<file path="config.mk">
export PLATFORM = ihp-sg13g2
export DESIGN_NAME = zcip_col_scheduler
export DESIGN_NICKNAME = d
export VERILOG_FILES = /design/src/rtl/zcip_col_scheduler.sv
export SDC_FILE = /design/constraint.sdc
export NUM_CORES = 1
export LEC_CHECK = 0
export BUFFER_PORTS_ARGS = -buffer_cell sg13g2_buf_2
export CORE_MARGIN = 35
export CORE_UTILIZATION = 30
export DETAILED_ROUTE_END_ITERATION = 16
export SYNTH_ARGS = -nofsm -noshare
export SYNTH_HDL_FRONTEND = slang
export SYNTH_SLANG_ARGS = --single-unit
</file>
<file path="constraint.sdc">
create_clock -name clk -period 1.2 [get_ports clk]
set_input_delay 0.24 -clock clk [delete_from_list [all_inputs] [get_ports clk]]
set_output_delay 0.24 -clock clk [all_outputs]
set_load 0.05 [all_outputs]
</file>
<file path="src/rtl/zcip_col_scheduler.sv">
// Zero-column index processor: serialises one sign-magnitude weight group into
// sign column, magnitude bit-columns and a done pulse. Zero-column skipping is enabled by ZCIP_SKIP_EN.
module zcip_col_scheduler #(
  parameter int unsigned NUM_LANES = 8,
  parameter int unsigned ACT_W     = 8,
  parameter int unsigned W_W       = 8,
  parameter int unsigned SH_W      = 3
) (
  input  logic                         clk,
  input  logic                         rstn,
  input  logic                         w_valid,
  output logic                         w_ready,
  input  logic [NUM_LANES*W_W-1:0]     weights,
  input  logic [NUM_LANES*ACT_W-1:0]   acts_in,
  output logic [NUM_LANES*ACT_W-1:0]   activations,
  output logic [NUM_LANES-1:0]         weight_column,
  output logic                         weight_sign_en,
  output logic [SH_W-1:0]              shift_offset,
  output logic                         done,
  output logic                         busy,
  output logic [SH_W-1:0]              col_count
);

  localparam int unsigned MAG_W = W_W - 1;

  typedef enum logic [1:0] {IDLE, SIGN, COLS, FIN} state_t;

  state_t                       state_q;
  logic [MAG_W-1:0]             mag_q [NUM_LANES];
  logic [MAG_W-1:0]             mask_q;
  logic [SH_W-1:0]              cnt_q;

  logic                         w_ready_q;
  logic                         busy_q;
  logic [NUM_LANES-1:0]         col_q;
  logic                         sign_en_q;
  logic [SH_W-1:0]              shift_q;
  logic                         done_q;
  logic [NUM_LANES*ACT_W-1:0]   acts_q;
  logic [SH_W-1:0]              col_count_q;

  logic [MAG_W-1:0]             in_mask;
  logic [NUM_LANES-1:0]         in_sign;
  logic [SH_W-1:0]              k_sel;
  logic                         k_found;
  logic [NUM_LANES-1:0]         k_col;
  logic [MAG_W-1:0]             mask_d;

  // Column-occupancy mask and sign column of the incoming group.
  always_comb begin
    in_mask = '0;
    in_sign = '0;
    for (int unsigned lane = 0; lane < NUM_LANES; lane++) begin
      in_sign[lane] = weights[lane*W_W + W_W - 1];
      for (int unsigned k = 0; k < MAG_W; k++) begin
        in_mask[k] = in_mask[k] | weights[lane*W_W + k];
      end
    end
`ifndef ZCIP_SKIP_EN
    in_mask = '1;
`endif
  end

  // Lowest remaining column; clearing it is m & (m - 1).
  always_comb begin
    k_sel   = '0;
    k_found = 1'b0;
    for (int unsigned k = 0; k < MAG_W; k++) begin
      if (!k_found && mask_q[k]) begin
        k_sel   = SH_W'(k);
        k_found = 1'b1;
      end
    end
    k_col = '0;
    for (int unsigned lane = 0; lane < NUM_LANES; lane++) begin
      k_col[lane] = mag_q[lane][k_sel];
    end
    mask_d = mask_q & (mask_q - MAG_W'(1));
  end

  always_ff @(posedge clk or negedge rstn) begin
    if (!rstn) begin
      state_q     <= IDLE;
      mag_q       <= '{default: '0};
      mask_q      <= '0;
      cnt_q       <= '0;
      w_ready_q   <= 1'b1;
      busy_q      <= 1'b0;
      col_q       <= '0;
      sign_en_q   <= 1'b0;
      shift_q     <= '0;
      done_q      <= 1'b0;
      acts_q      <= '0;
      col_count_q <= '0;
    end else begin
      unique case (state_q)
        IDLE: begin
          if (w_valid) begin
            for (int unsigned lane = 0; lane < NUM_LANES; lane++) begin
              mag_q[lane] <= weights[lane*W_W +: MAG_W];
            end
            mask_q    <= in_mask;
            cnt_q     <= '0;
            acts_q    <= acts_in;
            col_q     <= in_sign;
            sign_en_q <= 1'b1;
            shift_q   <= '0;
            w_ready_q <= 1'b0;
            busy_q    <= 1'b1;
            state_q   <= SIGN;
          end
        end
        // Outputs are set on entry to a state, so SIGN and COLS share the
        // "issue next column or close the group" decision.
        SIGN, COLS: begin
          sign_en_q <= 1'b0;
          if (mask_q == '0) begin
            col_q       <= '0;
            shift_q     <= '0;
            done_q      <= 1'b1;
            col_count_q <= cnt_q;
            state_q     <= FIN;
          end else begin
            col_q   <= k_col;
            shift_q <= k_sel;
            mask_q  <= mask_d;
            cnt_q   <= cnt_q + SH_W'(1);
            state_q <= COLS;
          end
        end
        FIN: begin
          done_q    <= 1'b0;
          w_ready_q <= 1'b1;
          busy_q    <= 1'b0;
          state_q   <= IDLE;
        end
        default: state_q <= IDLE;
      endcase
    end
  end

  assign w_ready        = w_ready_q;
  assign busy           = busy_q;
  assign weight_column  = col_q;
  assign weight_sign_en = sign_en_q;
  assign shift_offset   = shift_q;
  assign done           = done_q;
  assign activations    = acts_q;
  assign col_count      = col_count_q;

endmodule
</file>
==> results.txt <==
Fin Hold WS - 0.0547 ns
routability-driven placement congestion ratio - 0.579
flop and latch count out of synthesis - 150
final-report max-slew violation count - 0
CP startpoint kind - flop
pwr dens - 1540 nW/um^2
antenna violations before repair - 0
wl on Metal2 - 15.9 mm
Critical Path, Cell by Cell - nand2b_1 > a221oi_1 > buf_2 > buf_8 > buf_16 > mux2_1 > a221oi_1 > o21ai_1
Syn Std Cell Area - 11,600 sq um
first-pass GRT wire length - 40.9 mm
Simple-Gate Fraction of Synth Area - 2.65%
Final Critical Period - 1.24 ns
Layout Utilization - 43.7%
DRT Pass-1 Iters - 4
Yosys cell types - 26
post-synthesis compound-gate area fraction - 5.10%
fmax - 0.808 GHz
number of global-route vias before repair - 4,873
max-fanout violation count - 1
Setup violations, final - 8
Remaining DRCs - 0
port buffer count - 212
ANT nets after route - 0
DR iter-0 viols - 143
Synth Net Count - 556
Crit-path slowest cell - dfrbpq_1
Metal3 wire length - 13.9 mm
slowest stage delay, CP - 0.17 ns
failing checks - max-fanout violations, negative setup slack
cells after synthesis - 425
die area - 70,900 sq um
critical path class - flop to flop
number of H-tree levels - 5
GRT Overall Usage - 5.48%
diode count - 0
CP max FO - 5
Via Count - 4,499
core area - 37,800 sq um
Starting Density - 30.6%
CP Data Arrival Time - 1.49 ns
Worst path top cell family by delay - compound AO/OA/AOI/OAI gates
leakage power - 1490 nW
DR vias/cell - 5.69
Clock Latency Late Sink - 0.38 ns
commonest cells after routing, fill and taps aside - buf_2 (228), dfrbpq_1 (149), mux2_1 (140)
Post-Route Setup TNS - -0.187 ns
grt ovf - 0
most common cell after layout, fill and taps aside - buf_2
Worst-Margin Slew - 0.224 ns
die width - 266 um
Row Count - 51
highest metal used - Metal4
xor-xnor portion of the synthesized cell area - 0.376%
outcome - finished with violations
drt wl/cell - 37.8 um
syn_area_per_cell - 27.2 sq um
largest family of logic cells by synthesized area - multiplexers
layout net count - 914
CTS tree - built
worst path bufs/invs - 3
CTS buffer count - 49
CP required - 1.45 ns
Max rail drop VDD - 0.0148 V
overall power - 0.0255 W
DP HPWL - 24.2 mm
HP Class - primary input to flop
Well Taps - 0
Worst setup EP type - flop
DR WL Metal4 - 101 um
clock sink count - 150
crit-path most repeated cell - a221oi_1
Worst-path clk slew - 0.03 ns
Max-Cap Viols - 0
worst rel slew slack - 91.1%
area post-placement - 14,400 sq um
io pins - 213
Root Buffer - buf_8
fraction of layout cells with a size suffix above 1 - 40.6%
Die H - 266 um
Synth warnings - 1
final hold vios - 0
skew final - 0.0167 ns
Final Cycle Share - 103%
largest net degree at the start of global routing - 17
Post-Route WL - 29.9 mm
multiplexer area fraction after synthesis - 24.6%
Post-Layout Inst Area - 16,500 sq um
final worst slack - -0.0379 ns
Clock Path Buffers - 3
register area share after synthesis - 63.5%
RSZ-0062 raised after global routing - yes
Area Growth Syn to Fin - 42.7%
==> synth_stat cells <==
master,instances,area (sq um)
buf_1,6,43.5
nand2b_2,1,14.5
nor4_2,1,21.8
nand3_1,2,18.1
nor2_2,1,10.9
nand2b_1,6,54.4
nor3_1,1,9.07
dfrbpq_1,150,7350
buf_8,7,165
a22oi_1,8,86.8
or2_1,1,9.07
o21ai_1,26,236
buf_4,11,160
inv_1,7,38.1
nor2b_1,4,36.3
nand2_1,7,50.8
xor2_1,2,29.0
a21o_1,3,38.1
a21oi_1,6,54.4
a221oi_1,12,174
nor2_1,10,72.6
xnor2_1,1,14.5
and2_1,1,9.07
buf_2,3,27.2
mux2_1,140,2540
mux4_1,8,305
==> power by group <==
part / switching [W] / internal [W]
combinational: 0.00458 / 0.00415
sequential: 0.000893 / 0.0102
clock: 0.00175 / 0.00398
==> area by class of cell <==
type | count | area, sq um
Sequential cell | 150 | 7350
Timing Repair Buffer | 334 | 3760
Clock inverter | 10 | 54.4
Clock buffer | 49 | 1500
Fill cell | 2134 | 21200
Multi-Input combinational cell | 241 | 3800
Inverter | 7 | 38.1
==> stage by stage <==
step                instances  setup slack [ns]
floorplan                 425            0.0383
global placement          701           -0.0414
detailed placement        701            -0.106
CTS                       764           -0.0312
global route              791            -0.120
finish                    791           -0.0379
==> final timing paths <==
kind | endpoint | slack (ns) | startpoint | cells after the start
worst min register to register | done | 0.30 | done | 2
max in group asynchronous | mag_q[2] | 0.65 | rstn | 3
worst max-delay path | weight_column[0] | -0.04 | mask_q[4] | 8
worst min-delay path | mag_q[43] | 0.05 | weights[9] | 2
worst max register to register | weight_column[0] | -0.04 | mask_q[4] | 8
min in group asynchronous | w_ready | 0.15 | rstn | 1
==> flip-flops by register name (all words and copies together), names as in the netlist <==
name	flops
busy	1
weight_sign_en	1
activations	64
cnt_q	3
w_ready	1
mag_q	56
col_count	3
mask_q	7
shift_offset	3
done	1
weight_column	8
state_q	2
==> cells by family after synthesis <==
group                     after synthesis
AOI/OAI and AO/OA                      55
xor gates and xnor gates                3
buffers and inverters                  34
DFF                                   150
muxes                                 148
and+or+nand+nor                        35
==> worst reg2reg max path, delay by kind of cell, from the launching register on <==
family	cells	stage delay (ns)
muxes	1	0.16
buffers and inverters	3	0.31
DFF	1	0.17
and+or+nand+nor	1	0.08
AOI/OAI and AO/OA	3	0.38
==> metal layers <==
metal	up-vias	track usage, %
Metal5	-	0
Metal2	2065	13.0
Metal4	0	0
Metal1	2411	-
Metal3	23	9.27
==> repair_timing <==
item                                   CTS  global route
pin swaps                                6            14
cloned                                   0             0
endpoints found under the hold margin    0            22
gates resized for setup                  3             9
setup buffers                            5             6
hold buffers                             0            22
setup endpoints to repair                8            36
Note: power is estimated with default switching activity, not from simulation.
